--- src/rtl/burst_scheduler_pkg.sv ---
// burst_scheduler_pkg: shared FSM encodings and counter width for the burst scheduler
package burst_scheduler_pkg;
    localparam int CNT_W = 3;
    typedef enum logic [1:0] {
        IDLE = 2'b00,
        RUN  = 2'b01,
        DONE = 2'b10
    } state_t;
endpackage

--- src/rtl/burst_scheduler_if.sv ---
// burst_scheduler_if: requester-side request/length inputs and scheduler status outputs
interface burst_scheduler_if;
    import burst_scheduler_pkg::*;
    logic [1:0]       req;
    logic [CNT_W-1:0] len0;
    logic [CNT_W-1:0] len1;
    logic [1:0]       grant;
    logic             tick;
    logic [CNT_W-1:0] count;
    logic [1:0]       done;
    logic             busy;
    modport master (output req, len0, len1, input grant, tick, count, done, busy);
    modport slave  (input req, len0, len1, output grant, tick, count, done, busy);
endinterface

--- src/rtl/burst_scheduler_tick_counter.sv ---
// tick_counter: shared counter with synchronous clear, enable and hold
module tick_counter
    import burst_scheduler_pkg::*;
(
    input  logic             clk,
    input  logic             rst,
    input  logic             clr,
    input  logic             en,
    output logic [CNT_W-1:0] count
);
    logic [CNT_W-1:0] count_q, count_d;
    always_comb count_d = clr ? '0 : en ? count_q + 1'b1 : count_q;
    always_ff @(posedge clk) begin
        if (rst) count_q <= '0;
        else     count_q <= count_d;
    end
    assign count = count_q;
endmodule

--- src/rtl/burst_scheduler.sv ---
// burst_scheduler: round-robin owner of a shared tick counter, running one len+1 tick burst per grant
module burst_scheduler
    import burst_scheduler_pkg::*;
(
    input  logic             clk,
    input  logic             rst,
    burst_scheduler_if.slave bus
);
    state_t           state_q, state_d;
    logic [1:0]       grant_q, grant_d;
    logic             win_q, win_d;
    logic             last_q, last_d;
    logic [CNT_W-1:0] len_q, len_d;
    logic [CNT_W-1:0] cnt;
    logic             sel;
    // with both requesting, the one not served last wins; otherwise the lone requester
    assign sel = (bus.req == 2'b11) ? ~last_q : bus.req[1];
    always_comb begin
        state_d = state_q;
        grant_d = grant_q;
        win_d   = win_q;
        last_d  = last_q;
        len_d   = len_q;
        case (state_q)
            IDLE: begin
                grant_d = 2'b00;
                if (bus.req != 2'b00) begin
                    win_d   = sel;
                    len_d   = sel ? bus.len1 : bus.len0;
                    grant_d = sel ? 2'b10 : 2'b01;
                    state_d = RUN;
                end
            end
            RUN: begin
                if (cnt == len_q) begin
                    grant_d = 2'b00;
                    state_d = DONE;
                end
            end
            DONE: begin
                last_d  = win_q;
                state_d = IDLE;
            end
            default: begin
                grant_d = 2'b00;
                state_d = IDLE;
            end
        endcase
    end
    always_ff @(posedge clk) begin
        if (rst) begin
            state_q <= IDLE;
            grant_q <= 2'b00;
            win_q   <= 1'b0;
            last_q  <= 1'b1;
            len_q   <= '0;
        end else begin
            state_q <= state_d;
            grant_q <= grant_d;
            win_q   <= win_d;
            last_q  <= last_d;
            len_q   <= len_d;
        end
    end
    // count holds at burst_len through DONE and clears on the way back to IDLE
    tick_counter u_cnt (
        .clk   (clk),
        .rst   (rst),
        .clr   (state_q != RUN),
        .en    (state_q == RUN && cnt != len_q),
        .count (cnt)
    );
    assign bus.count = cnt;
    assign bus.grant = grant_q;
    assign bus.tick  = state_q == RUN;
    assign bus.done  = (state_q == DONE) ? (win_q ? 2'b10 : 2'b01) : 2'b00;
    assign bus.busy  = state_q != IDLE;
endmodule

--- src/flat_wrapper.sv ---
// flat-port wrapper written by rule: the top's interface ports become plain ports
module burst_scheduler_flat import burst_scheduler_pkg::*;
  (clk, rst, bus_req, bus_len0, bus_len1, bus_grant, bus_tick, bus_count, bus_done, bus_busy);
  burst_scheduler_if bus_i ();
  input  logic clk;
  input  logic rst;
  input wire logic [$bits(bus_i.req)-1:0] bus_req;
  input wire logic [$bits(bus_i.len0)-1:0] bus_len0;
  input wire logic [$bits(bus_i.len1)-1:0] bus_len1;
  output wire logic [$bits(bus_i.grant)-1:0] bus_grant;
  output wire logic [$bits(bus_i.tick)-1:0] bus_tick;
  output wire logic [$bits(bus_i.count)-1:0] bus_count;
  output wire logic [$bits(bus_i.done)-1:0] bus_done;
  output wire logic [$bits(bus_i.busy)-1:0] bus_busy;
  assign bus_i.req = bus_req;
  assign bus_i.len0 = bus_len0;
  assign bus_i.len1 = bus_len1;
  assign bus_grant = bus_i.grant;
  assign bus_tick = bus_i.tick;
  assign bus_count = bus_i.count;
  assign bus_done = bus_i.done;
  assign bus_busy = bus_i.busy;
  burst_scheduler u_core (.clk(clk), .rst(rst), .bus(bus_i));
endmodule
--- config.mk ---
export PLATFORM = ihp-sg13g2
export DESIGN_NAME = burst_scheduler_flat
export DESIGN_NICKNAME = d
export VERILOG_FILES = /design/src/rtl/burst_scheduler_pkg.sv /design/src/rtl/burst_scheduler_if.sv /design/src/rtl/burst_scheduler_tick_counter.sv /design/src/rtl/burst_scheduler.sv /design/src/flat_wrapper.sv
export SDC_FILE = /design/constraint.sdc
export NUM_CORES = 1
export LEC_CHECK = 0
export BUFFER_PORTS_ARGS = -buffer_cell sg13g2_buf_4
export CAP_MARGIN = 40
export CORE_AREA = 24 24 87 90
export DETAILED_ROUTE_END_ITERATION = 7
export DIE_AREA = 0 0 111 114
export SYNTH_ARGS = -nofsm -noshare
export SYNTH_HDL_FRONTEND = slang
export SYNTH_SLANG_ARGS = --single-unit
--- constraint.sdc ---
create_clock -name clk -period 1.1 [get_ports clk]
set_clock_uncertainty 0.05 [all_clocks]
set_input_delay 0.11 -clock clk [delete_from_list [all_inputs] [get_ports clk]]
set_output_delay 0.11 -clock clk [all_outputs]
set_load 0.01 [all_outputs]
# After elaboration in Yosys (flattened, before gate mapping)
# Cells that the tools add are included.
word_totals:
  latch_bits: 0
  wordCells: 36
  romBits: 0
  memories: 0
  out_inout_bits: 9
  ramBits: 0
  register_bits: 12
  input_bits: 10
op_classes:
  add_sub_neg: 1
  n_div: 0
  mul: 0
  n_bitwise: 2
  n_shift: 0
  mux: 11
  n_lt_le_gt_ge: 0
  n_eq_ne: 8
  reduce_logical: 8
op_table:
  columns: ["cell", "n"]
  rows:
  - ["2-to-1 mux 2 bit", 7]
  - ["!= test 2 x 1 -> 1 bit (second input constant)", 3]
  - ["case mux 2 bit (3 select lines)", 1]
  - ["AND reduction 2 bit", 3]
  - ["equality test 2 bit (second input constant)", 2]
  - ["case mux 2 bit (2 select lines)", 1]
  - ["nonzero test 2 bit", 2]
  - ["adder 3 x 1 -> 3 bit (second input constant)", 1]
  - ["equality test 3 bit", 1]
  - ["2-to-1 mux 3 bit", 1]
  - ["!= test 3 bit", 1]
  - ["equality test 2 x 1 -> 1 bit (second input constant)", 1]
  - ["zero test 2 bit", 1]
  - ["inverter 1 bit", 2]
  - ["OR reduction 2 bit", 1]
  - ["logical AND 1 bit", 1]
  - ["2-to-1 mux 1 bit", 1]

# Longest topological paths before layout
# Gate-level depths: netlist of the first run.
depth:
  depth_word: 5
  depth_mapped: 5
  ltp_nobuf: 5

# Hierarchy
# Synthesis of the first run repeated with hierarchy kept, for this count alone.
hier_totals:
  cells_unflattened: 70
  area_unflattened_um2: 1168.4
by_module_without_submodules:
  columns: ["mod", "area_each_um2", "n_inst", "cells_each", "seq_area_each_um2"]
  rows:
  - ["burst_scheduler", 919.9, 1, 58, 440.9]
  - ["tick_counter", 248.6, 1, 12, 147.0]

# Least setup slack after synthesis of the first run
# OpenSTA, ideal clock, no wires.
synth_timing:
  path_kind: "reg-to-reg"
  from: "register u_core.u_cnt.count_q[0] (netlist: u_core.u_cnt.count[0])"
  to: "register u_core.u_cnt.count_q[2] (netlist: u_core.u_cnt.count[2])"
  path_buffers: 1
  arrival_ns: 0.727
  synth_period_minus_slack_ns: 0.898
  t_required_ns: 0.928
  stages_incl_launch_ff: 6
  setup_time_ns: 0.122
  path_slack_ns: 0.202
  path_cell_list: "dfrbpq_1 > xnor2_1 > nand3_1 > buf_4 > nand3_1 > mux2_1"
synth_via:
  elab_chain_cells: 2
  elab_cells_between_ends: 3
  classes_between: "add/sub (1); eq/ne (1); reduce/logical (1)"
synth_lines:
  columns: ["item", "line_no", "rtl"]
  rows:
  - ["from (decl)", "burst_scheduler_tick_counter.sv:11", "logic [CNT_W-1:0] count_q, count_d;"]
  - ["from (signal assigned)", "burst_scheduler_tick_counter.sv:15", "else count_q <= count_d;"]
  - ["parallel branches: the longest is 2 deep, another holds adder 3 x 1 -> 3 bit", null, null]
# Several ways; the timed one is not identified.
# A chain may end at the register's enable or synchronous reset.

# Worst setup path in the final report of the first run
layout_timing:
  from: "register u_core.u_cnt.count_q[1] (netlist: u_core.u_cnt.count[1])"
  to: "register u_core.state_q[0]"
layout_via:
  elab_chain_cells: 3
layout_lines:
  columns: ["item", "line_no", "rtl"]
  rows:
  - ["equality test 3 bit", "burst_scheduler.sv:35", "if (cnt == len_q) begin"]
  - ["!= test 2 x 1 -> 1 bit (no line)", null, null]
  - ["AND reduction 2 bit (no line)", null, null]
  - ["to (signal assigned)", "burst_scheduler.sv:58", "state_q <= state_d;"]
  - ["to (decl)", "burst_scheduler.sv:9", "state_t state_q, state_d;"]
# No other way between the ends.

==> summary.md, run 1 <==
| Metric | Value |
|---|---|
| Max Slew Vio Count | `0` |
| Clk buf depth | `2` |
| Clock network fraction of design power | `14.0%` |
| Outcome | `completed` |
| CTS H-tree depth | `1` |
| Mean Syn Cell Area | `16.3 um^2` |
| Reg power frac | `65.6%` |
| Max Freq | `1.00 GHz` |
| Rel. slew slack | `84.7%` |
| WP data required | `1090 ps` |
| Yosys reg bits | `12` |
| Clk slew on worst S/H paths | `70 ps` |
| Initial core utilization | `31.3%` |
| Num ports | `19` |
| Post-route cell area | `0.00157 mm^2` |
| Cell Rows | `16` |
| Detailed Route WL | `2370 um` |
| Most frequent cells in the layout | `buf_4 (18), dfrbpq_1 (12), tiehi (12), a21oi_1 (8), nor3_1 (8)` |
| Cell area power density | `636 mW/mm^2` |
| Setup bufs post-CTS | `0` |
| Part of the cycle the worst path needs | `90.5%` |
| Well Taps | `0` |
| CORE AREA | `0.00380 mm^2` |
| Hold Path Class | `in -> reg` |
| Antenna-violating nets left | `0` |
| Cts hold-fix bufs | `0` |
| Die Footprint | `0.0127 mm^2` |
| Fin. Hold Viols | `0` |
| Clock Tree Root | `buf_2` |
| Cell Chain, Critical Path | `xnor2_1 -> nand3_1 -> buf_1 -> nand2_1 -> a21oi_1` |
| MaxCap Viol Count | `0` |
| TritonCTS clock tree | `done` |
| Setup TNS | `0 ps` |
| Max VDD drop | `2.89 mV` |
| CP Class | `reg -> reg` |
| HPWL Detailed | `2000 um` |
| Crit. End Element | `register` |
| Latest clock arrival within the worst-skew pair | `170 ps` |
| Crit path max-delay family | `flip-flops` |
| P_int | `790 uW` |
| Fin crit period | `995 ps` |
| First-pass GRT wire length | `3870 um` |
| Placement-stage cell area | `0.00155 mm^2` |
| Hold Worst Slack | `144 ps` |
| I/O Buffers | `18` |
| Worst Path Max Fanout | `5` |
| Max-fanout violation count | `0` |
| Vias | `553` |
| Vert. Die Dim | `114 um` |
| LEAKAGE | `146 nW` |
| Synth cell types | `22` |
| Register area share after synthesis | `49.4%` |
| CTS Sinks | `12` |
| Routed len/inst | `22.0 um` |
| Synthesized area | `0.00119 mm^2` |
| Initial antenna violation count | `0` |
| CTS Buf Count | `3` |
| Net Sw Frac | `21.0%` |
| Max incr delay on CP | `250 ps` |
| Comb power frac | `20.4%` |
| 1st-pass router iterations | `4` |
| Proportion of layout cells with a drive suffix above 1 | `21.3%` |
| Yosys warnings | `1` |
| Setup crit start kind | `register` |
| Worst slew pin tran | `384 ps` |
| Sw Pwr | `210 uW` |
| Nets | `120` |
| Tot GR Track Use | `2.88%` |
| DRT iter0 DRCs | `41` |
| Crit path max-delay cell type | `dfrbpq_1` |
| Post-CTS sizing | `0` |
| Post-Syn Instances | `73` |
| Unrepaired setup endpoints after global routing | `no` |
| Placer Congestion | `0.507` |
| Post-layout util | `41.4%` |
| Final setup viols | `0` |
| Worst path buffer plus inverter count | `1` |
| Largest net degree at the start of global routing | `9` |
| Vias in the first global route | `623` |
| DRC | `0` |
| GR Overflow Total | `0` |
| Vias per Instance | `5.12` |
| Commonest non-fill, non-tap cell in the layout | `buf_4` |
| Die Wd | `111 um` |
| CP arrival | `980 ps` |
| Area delta synth->final | `32.2%` |
| Antenna Diode Count | `0` |
## cells by family (layout without fill, tap and decap cells)
kind of cell           count (synthesis)  count (layout)  synth area share (%)
AO/OA/AOI/OAI                         15              15                  12.8
XOR/XNOR                               4               4                  4.88
buffers and inverters                  5              29                  3.35
flip-flops                            12              12                  49.4
multiplexers                           1               1                  1.52
other                                  1              12                 0.610
AND/OR/NAND/NOR                       35              35                  27.4
## cells in the mapped netlist
cell	n	area share [%]
nand3_1	5	3.8
inv_1	2	0.91
nor3_1	8	6.1
mux2_1	1	1.5
buf_4	1	1.2
a21o_1	3	3.2
nand3b_1	4	4.3
nor2_1	2	1.2
or2_1	1	0.76
nor2_2	1	0.91
a22oi_1	3	2.7
a21oi_1	8	6.1
nand2b_1	5	3.8
dfrbpq_1	12	49
o21ai_1	1	0.76
xnor2_1	4	4.9
nand2_1	2	1.2
inv_2	1	0.61
buf_1	1	0.61
nor2b_1	5	3.8
tiehi	1	0.61
and2_1	2	1.5
## cell type report
cell class,instances,area (um^2)
Sequential cell,12,588
Inverter,3,18.1
Clock buffer,3,27.2
Timing Repair Buffer,23,298
Multi-Input combinational cell,55,555
Fill cell,249,2230
Tie cell,12,87.1
## through the flow
step | instances | setup WS, ps | power (mW)
after detailed placement | 105 | 112 | 0.873
final | 108 | 105 | 1.00
after global routing | 108 | 0.527 | 1.06
after CTS | 108 | 90.7 | 1.01
after global placement | 105 | 152 | 0.870
after floorplan | 84 | 202 | 0.792
## sequential cells by signal, indices dropped and copies added, names as in the netlist
name,flops
u_core.bus.grant,2
u_core.last_q,1
u_core.len_q,3
u_core.state_q,2
u_core.u_cnt.count,3
u_core.win_q,1
## final timing paths
| path | from | endpoint | slack (ps) | depth (start not counted) |
|---|---|---|---|---|
| max | u_core.u_cnt.count[1] | u_core.state_q[0] | 100 | 5 |
| min | rst | u_core.u_cnt.count[1] | 140 | 4 |
| max reg2reg | u_core.u_cnt.count[1] | u_core.state_q[0] | 100 | 5 |
| min reg2reg | u_core.len_q[1] | u_core.len_q[1] | 270 | 2 |
## worst reg2reg max path, delay by kind of cell, from the launching register on
| kind | cells | stage delay (ps) |
|---|---|---|
| XOR/XNOR | 1 | 120 |
| flip-flops | 1 | 250 |
| AND/OR/NAND/NOR | 2 | 240 |
| buffers and inverters | 1 | 150 |
| AO/OA/AOI/OAI | 1 | 60 |
## power groups by stage
stage / Sequential (mW) / Combinational, mW / Clock, mW
CTS: 0.656 / 0.207 / 0.149
global route: 0.659 / 0.228 / 0.170
detailed placement: 0.668 / 0.206 / 0
global placement: 0.667 / 0.203 / 0
floorplan: 0.665 / 0.126 / 0
finish: 0.656 / 0.204 / 0.140
## per-layer routing
layer	wire length, um	share of wire [%]	GRT usage, %
Metal5	0	0	0
Metal4	5	0.21	0
Metal3	1070	45	4.75
Metal2	1290	54	7.10
No activity file was read; power rests on OpenSTA's default activity.
==> run 2, diff against run 1 <==
--- a/config.mk
+++ b/config.mk
@@ -12,4 +12,5 @@
 export DIE_AREA = 0 0 111 114
 export SYNTH_ARGS = -nofsm -noshare
 export SYNTH_HDL_FRONTEND = slang
+export SYNTH_HIERARCHICAL = 1
 export SYNTH_SLANG_ARGS = --single-unit
==> constraint.sdc (replaced) <==
create_clock -name clk -period 1.12 [get_ports clk]
set_clock_uncertainty 0.05 [all_clocks]
set_input_delay 0.112 -clock clk [delete_from_list [all_inputs] [get_ports clk]]
set_output_delay 0.112 -clock clk [all_outputs]
set_load 0.01 [all_outputs]
==> summary.md, run 2 <==
| Metric | Value |
|---|---|
| I/O Buffers | `18 (unchanged)` |
| CORE AREA | `0.00380 mm^2 (unchanged)` |
| Post-synth top cells | `dfrbpq_1 (12), a21oi_1 (9), nor3_1 (6)` |
| Commonest non-fill, non-tap cell in the layout | `buf_4` |
| WP data required | `1100 ps (about the same)` |
| Initial antenna violation count | `0 (unchanged)` |
| Area delta synth->final | `34.3%` |
| Clk slew on worst S/H paths | `70 ps (about the same)` |
| Largest net degree at the start of global routing | `9 (unchanged)` |
| Worst Path Max Fanout | `3 (-2)` |
| Post-Syn Instances | `70 (-4.1%)` |
| Metal2 wire length | `1250 um (-3.1%)` |
| Clock Tree Root | `buf_2` |
| Routed length on Metal3 | `1030 um (-3.7%)` |
| Metal2 Use GR | `6.83% (-0.27 points)` |
| Hold Worst Slack | `30.6 ps (-113 ps)` |
| Top cell type's share of synthesized area | `50.3% (+0.92 points)` |
| Area leader, netlist | `dfrbpq_1` |
| Final setup viols | `0 (unchanged)` |
| Outcome | `completed` |
| 1st-pass router iterations | `4 (unchanged)` |
| Max-fanout violation count | `0 (unchanged)` |
| Most frequent cells in the layout | `buf_4 (18), tiehi (12), dfrbpq_1 (10), a21oi_1 (9), nor3_1 (6)` |
| Max Freq | `1.01 GHz (+0.16%)` |
| Worst R2R Path Depth | `6 (+1)` |
| Register area share after synthesis | `50.3% (+0.92 points)` |
| Antenna Diode Count | `0 (unchanged)` |
| Metal4 WL | `5 um (unchanged)` |
| Worst R2R End | `u_core/u_cnt/count[1]` |
| CTS Sinks | `12 (unchanged)` |
| Yosys reg bits | `12 (unchanged)` |
| First-pass GRT wire length | `3750 um (-3.2%)` |
| Crit. End Element | `register` |
| Yosys warnings | `5 (+4)` |
| Mean Syn Cell Area | `16.7 um^2 (+2.4%)` |
| Die Wd | `111 um (unchanged)` |
| LEAKAGE | `147 nW (+0.69%)` |
| Fin. Hold Viols | `0 (unchanged)` |
| Crit path capture | `u_core/u_cnt/count[1]` |
| Power Total | `939 uW (-6.1%)` |
| Setup crit start kind | `register` |
| Nets | `118 (-1.7%)` |
| Crit path from | `u_core/u_cnt/count[2]` |
| Fin crit period | `993 ps (-1.58 ps)` |
| Die Footprint | `0.0127 mm^2 (unchanged)` |
| CP Class | `reg -> reg` |
| Worst slew pin tran | `174 ps (-210 ps)` |
| Hold Path Class | `in -> reg` |
| Cell Rows | `16 (unchanged)` |
| R2r startpoint | `u_core/u_cnt/count[2]` |
| Setup TNS | `0 ps (unchanged)` |
| Most Crowded Layer GR | `Metal2` |
| Metal4 Resource Use GR | `0% (unchanged)` |
| Num ports | `19 (unchanged)` |
| Tot GR Track Use | `2.74% (-0.14 points)` |
| Antenna-violating nets left | `0 (unchanged)` |
| GR Overflow Total | `0 (unchanged)` |
| DRC | `0 (unchanged)` |
| Detailed Route WL | `2290 um (-3.4%)` |
| MaxCap Viol Count | `0 (unchanged)` |
| Proportion of layout cells with a drive suffix above 1 | `24.5% (+3.2 points)` |
| Synth cell types | `21 (-4.5%)` |
| Well Taps | `0 (unchanged)` |
| Synthesized area | `0.00117 mm^2 (-1.8%)` |
| Top post-synthesis cells by area | `dfrbpq_1 (50%), a21oi_1 (7.0%), xnor2_1 (5.0%)` |
| TritonCTS clock tree | `done` |
| Max VDD drop | `4.94 mV (+71%)` |
| Placer Congestion | `0.502 (-0.95%)` |
| CTS Buf Count | `3 (unchanged)` |
| Clk buf depth | `2 (unchanged)` |
| Cts hold-fix bufs | `0 (unchanged)` |
| Rel. slew slack | `93.1% (+8.4 points)` |
| R2R Setup Slk | `130 ps (+20 ps)` |
| Most common cell in the netlist | `dfrbpq_1` |
| Routed len/inst | `21.6 um (-1.6%)` |
| CP arrival | `970 ps (about the same)` |
| Vert. Die Dim | `114 um (unchanged)` |
| Vias in the first global route | `587 (-5.8%)` |
| Unrepaired setup endpoints after global routing | `no` |
| HPWL Detailed | `1970 um (-1.6%)` |
| Cell area power density | `598 mW/mm^2 (-5.9%)` |
| Latest clock arrival within the worst-skew pair | `170 ps (about the same)` |
| Max Slew Vio Count | `0 (unchanged)` |
| CTS H-tree depth | `1 (unchanged)` |
| Vias per Instance | `5.08 (-0.69%)` |
| Vias | `539 (-2.5%)` |
| Part of the cycle the worst path needs | `88.7% (-1.8 points)` |
| Post-synth top flop | `dfrbpq_1` |
| Initial core utilization | `30.7% (-0.57 points)` |
| DRT iter0 DRCs | `28 (-32%)` |
| Metal3 GRT Util | `4.46% (-0.28 points)` |
## run 2: layer usage
metal / vias to the layer above / part of all wire [%]
Metal4: 0 / 0.22
Metal3: 3 / 45
Metal1: 311 / -
Metal5: - / 0
Metal2: 225 / 55
## run 2: cells by family (layout without fill, tap and decap cells)
group,Yosys count,count (layout),share of synthesized area [%]
buffers and inverters,3,29,1.40
flip-flops,12,12,50.3
other,2,12,1.24
AO/OA/AOI/OAI,15,15,13.5
AND/OR/NAND/NOR,32,32,26.1
XOR/XNOR,6,6,7.45
## run 2: critical path: stages, from the launching register on
cell and delay [ps]:
dfrbpq_1 240, xnor2_1 110, nand3_1 110, and2_1 130, nand2_1 50, xor2_1 80, nor3_1 100
## run 2: repair_timing
| action | CTS | global route |
|---|---|---|
| setup buffers | 0 | 2 |
| endpoints found under the setup margin | 0 | 2 |
| gates resized for setup | 0 | 2 |
## run 2: where the power goes
| part | internal [mW] | total (mW) | switching [mW] |
|---|---|---|---|
| logic | 0.0854 | 0.172 | 0.0863 |
| registers | 0.615 | 0.631 | 0.0166 |
| clock network | 0.0536 | 0.136 | 0.0824 |
## run 2: worst min-delay path by stage
stage / startpoint / to / slack (ps) / depth (start not counted)
2_1_floorplan: rst / u_core/bus.grant[0] / 110 / 1
5_1_grt: rst / u_core/win_q / 20 / 2
3_3_place_gp: rst / u_core/win_q / 210 / 2
4_1_cts: rst / u_core/win_q / 30 / 2
6_report: rst / u_core/win_q / 30 / 2
3_5_place_dp: rst / u_core/win_q / 220 / 2
## run 2: stage by stage
stage               cell area, um^2  util (%)  setup slack [ps]  instances
finish                         1570      41.3               127        106
global route                   1570      41.3              3.55        106
CTS                            1550      40.8              92.7        104
global placement               1520      40.1               151        101
detailed placement             1520      40.1               122        101
floorplan                      1240         -               116         80
## run 2: final cells by class
type	instances	area [um^2]
Fill cell	245	2230
Sequential cell	12	591
Multi-Input combinational cell	53	550
Timing Repair Buffer	23	298
Tie cell	12	87.1
Clock buffer	3	27.2
Inverter	3	16.3
==> run 3, diff against run 2 <==
--- a/config.mk
+++ b/config.mk
@@ -5,11 +5,15 @@
 export SDC_FILE = /design/constraint.sdc
 export NUM_CORES = 1
 export LEC_CHECK = 0
+export ABC_CLOCK_PERIOD_IN_PS = 1120
 export BUFFER_PORTS_ARGS = -buffer_cell sg13g2_buf_4
 export CAP_MARGIN = 40
+export CELL_PAD_IN_SITES_DETAIL_PLACEMENT = 1
+export CELL_PAD_IN_SITES_GLOBAL_PLACEMENT = 1
 export CORE_AREA = 24 24 87 90
 export DETAILED_ROUTE_END_ITERATION = 7
 export DIE_AREA = 0 0 111 114
+export PLACE_DENSITY_LB_ADDON = 0.1
 export SYNTH_ARGS = -nofsm -noshare
 export SYNTH_HDL_FRONTEND = slang
 export SYNTH_HIERARCHICAL = 1
==> summary.md, run 3 (synthesis results as in run 2) <==
| Metric | Value |
|---|---|
| Outcome | `completed` |
| DRC | `0 (unchanged)` |
| Top layer in use | `Metal3` |
| Area delta synth->final | `34.9%` |
| Antenna-violating nets left | `0 (unchanged)` |
| Setup TNS | `0 ps (unchanged)` |
| Placer Congestion | `0.522 (+3.9%)` |
| Proportion of layout cells with a drive suffix above 1 | `23.4% (-1.2 points)` |
| Vert. Die Dim | `114 um (unchanged)` |
| Worst slew pin tran | `151 ps (-23.0 ps)` |
| CP arrival | `980 ps (about the same)` |
| P_int | `755 uW (+0.16%)` |
| Antenna Diode Count | `0 (unchanged)` |
| Clock Tree Root | `buf_2` |
| Setup crit start kind | `register` |
| Part of the cycle the worst path needs | `90.4% (+1.7 points)` |
| Fillers | `273 (+11%)` |
| Cell Rows | `16 (unchanged)` |
| TritonCTS clock tree | `done` |
| CTS Sinks | `12 (unchanged)` |
| Routed length on Metal3 | `1230 um (+18%)` |
| DRT iter0 DRCs | `16 (-43%)` |
| Cell area power density | `601 mW/mm^2 (+0.42%)` |
| Final setup viols | `0 (unchanged)` |
| Crit path capture | `u_core/u_cnt/count[0]` |
| Unrepaired setup endpoints after global routing | `no` |
| Vias in the first global route | `669 (+14%)` |
| Worst R2R End | `u_core/u_cnt/count[0]` |
| LEAKAGE | `139 nW (-5.6%)` |
| Sw Pwr | `192 uW (+3.8%)` |
| CORE AREA | `0.00380 mm^2 (unchanged)` |
| Nets | `119 (+0.85%)` |
| Tot GR Track Use | `2.88% (+0.14 points)` |
| Max Freq | `0.988 GHz (-1.9%)` |
| Placement-stage cell area | `0.00152 mm^2 (unchanged)` |
| Clk buf depth | `2 (unchanged)` |
| Latest clock arrival within the worst-skew pair | `170 ps (about the same)` |
| MaxCap Viol Count | `0 (unchanged)` |
| Well Taps | `0 (unchanged)` |
| I/O Buffers | `18 (unchanged)` |
| WP data required | `1090 ps (about the same)` |
| Clock network fraction of design power | `14.7% (+0.2 points)` |
| R2r startpoint | `u_core/u_cnt/count[0]` |
| Metal4 WL | `0 um (-100%)` |
| Fin. Hold Viols | `0 (unchanged)` |
| Num ports | `19 (unchanged)` |
| Reg power frac | `66.6% (-0.6 points)` |
| Net Sw Frac | `20.3% (+0.58 points)` |
| Max-fanout violation count | `0 (unchanged)` |
| Worst R2R Path Depth | `5 (-1)` |
| Comb power frac | `18.6% (+0.3 points)` |
| CP Class | `reg -> reg` |
| Routed len/inst | `23.0 um (+6.4%)` |
| Clk slew on worst S/H paths | `70 ps (about the same)` |
| Post-layout util | `41.5% (+0.19 points)` |
| Vias | `559 (+3.7%)` |
| Hold Path Class | `in -> reg` |
| GR Overflow Total | `0 (unchanged)` |
| Rel. slew slack | `94.0% (+0.92 points)` |
| Crit. End Element | `register` |
| CTS H-tree depth | `1 (unchanged)` |
| Initial core utilization | `30.7% (unchanged)` |
| R2R Setup Slk | `110 ps (-20 ps)` |
| Commonest non-fill, non-tap cell in the layout | `buf_4` |
| Detailed Route WL | `2460 um (+7.4%)` |
| Vias per Instance | `5.22 (+2.7%)` |
| Max Slew Vio Count | `0 (unchanged)` |
| CTS Buf Count | `3 (unchanged)` |
| Post-route cell area | `0.00158 mm^2 (+0.46%)` |
| Die Footprint | `0.0127 mm^2 (unchanged)` |
| Initial antenna violation count | `0 (unchanged)` |
| Die Wd | `111 um (unchanged)` |
| Largest net degree at the start of global routing | `9 (unchanged)` |
| Hold Worst Slack | `34.6 ps (+4.01 ps)` |
| Fin crit period | `1010 ps (+19.1 ps)` |
| HPWL Detailed | `2000 um (+1.8%)` |
| Crit path from | `u_core/u_cnt/count[0]` |
| First-pass GRT wire length | `3970 um (+5.8%)` |
| Metal2 wire length | `1240 um (-1.4%)` |
| Most frequent cells in the layout | `buf_4 (18), dfrbpq_1 (12), tiehi (12), a21oi_1 (9)` |
| Worst Path Max Fanout | `5 (+2)` |
| 1st-pass router iterations | `3 (-1)` |
| Max VDD drop | `3.48 mV (-30%)` |
## run 3: worst max-delay path, stage by stage, from the launching register on
cell      delay (ps)
dfrbpq_1         250
xnor2_1          110
nand3_1          110
and2_1           130
xnor2_1          110
nor3_1           120
## run 3: worst min-delay path by stage
stage,startpoint,end,cells past startpoint
4_1_cts,rst,u_core/win_q,2
5_1_grt,rst,u_core/win_q,2
3_5_place_dp,rst,u_core/win_q,2
6_report,rst,u_core/win_q,2
3_3_place_gp,rst,u_core/win_q,2
2_1_floorplan,rst,u_core/bus.grant[0],1
## run 3: metrics by stage
step,power [mW],cells,setup slack (ps)
floorplan,0.731,80,116
global placement,0.812,101,116
detailed placement,0.813,101,129
CTS,0.949,104,77.7
global route,0.998,107,31.8
finish,0.947,107,107
## run 3: area by class of cell
class,count,area (um^2),share of cell area (%)
flip-flops and latches,12,588,37.3
multi-input cells,53,553,35.1
repair buffers,24,305,19.3
tie cells,12,87.1,5.52
clock buffers,3,27.2,1.73
inverters,3,16.3,1.04
## run 3: power by group through the flow
stage / combinational [mW] / sequential (mW) / clock (mW)
after CTS: 0.172 / 0.631 / 0.146
after global routing: 0.199 / 0.633 / 0.166
after global placement: 0.170 / 0.642 / 0
final: 0.177 / 0.631 / 0.140
after floorplan: 0.0922 / 0.639 / 0
after detailed placement: 0.170 / 0.643 / 0
## run 3: repair_timing
item / 4_1_cts / 5_1_grt
setup endpoints to repair: 0 / 2
hold endpoints to repair: 0 / 0
hold buffers: 0 / 0
setup buffers: 0 / 3
resized for setup: 0 / 1
## run 3: routing by layer
layer   vias up  GRT usage [%]
Metal3        0           5.09
Metal2      243           6.63
Metal1      316              -
Metal5        -              0
Metal4        0              0
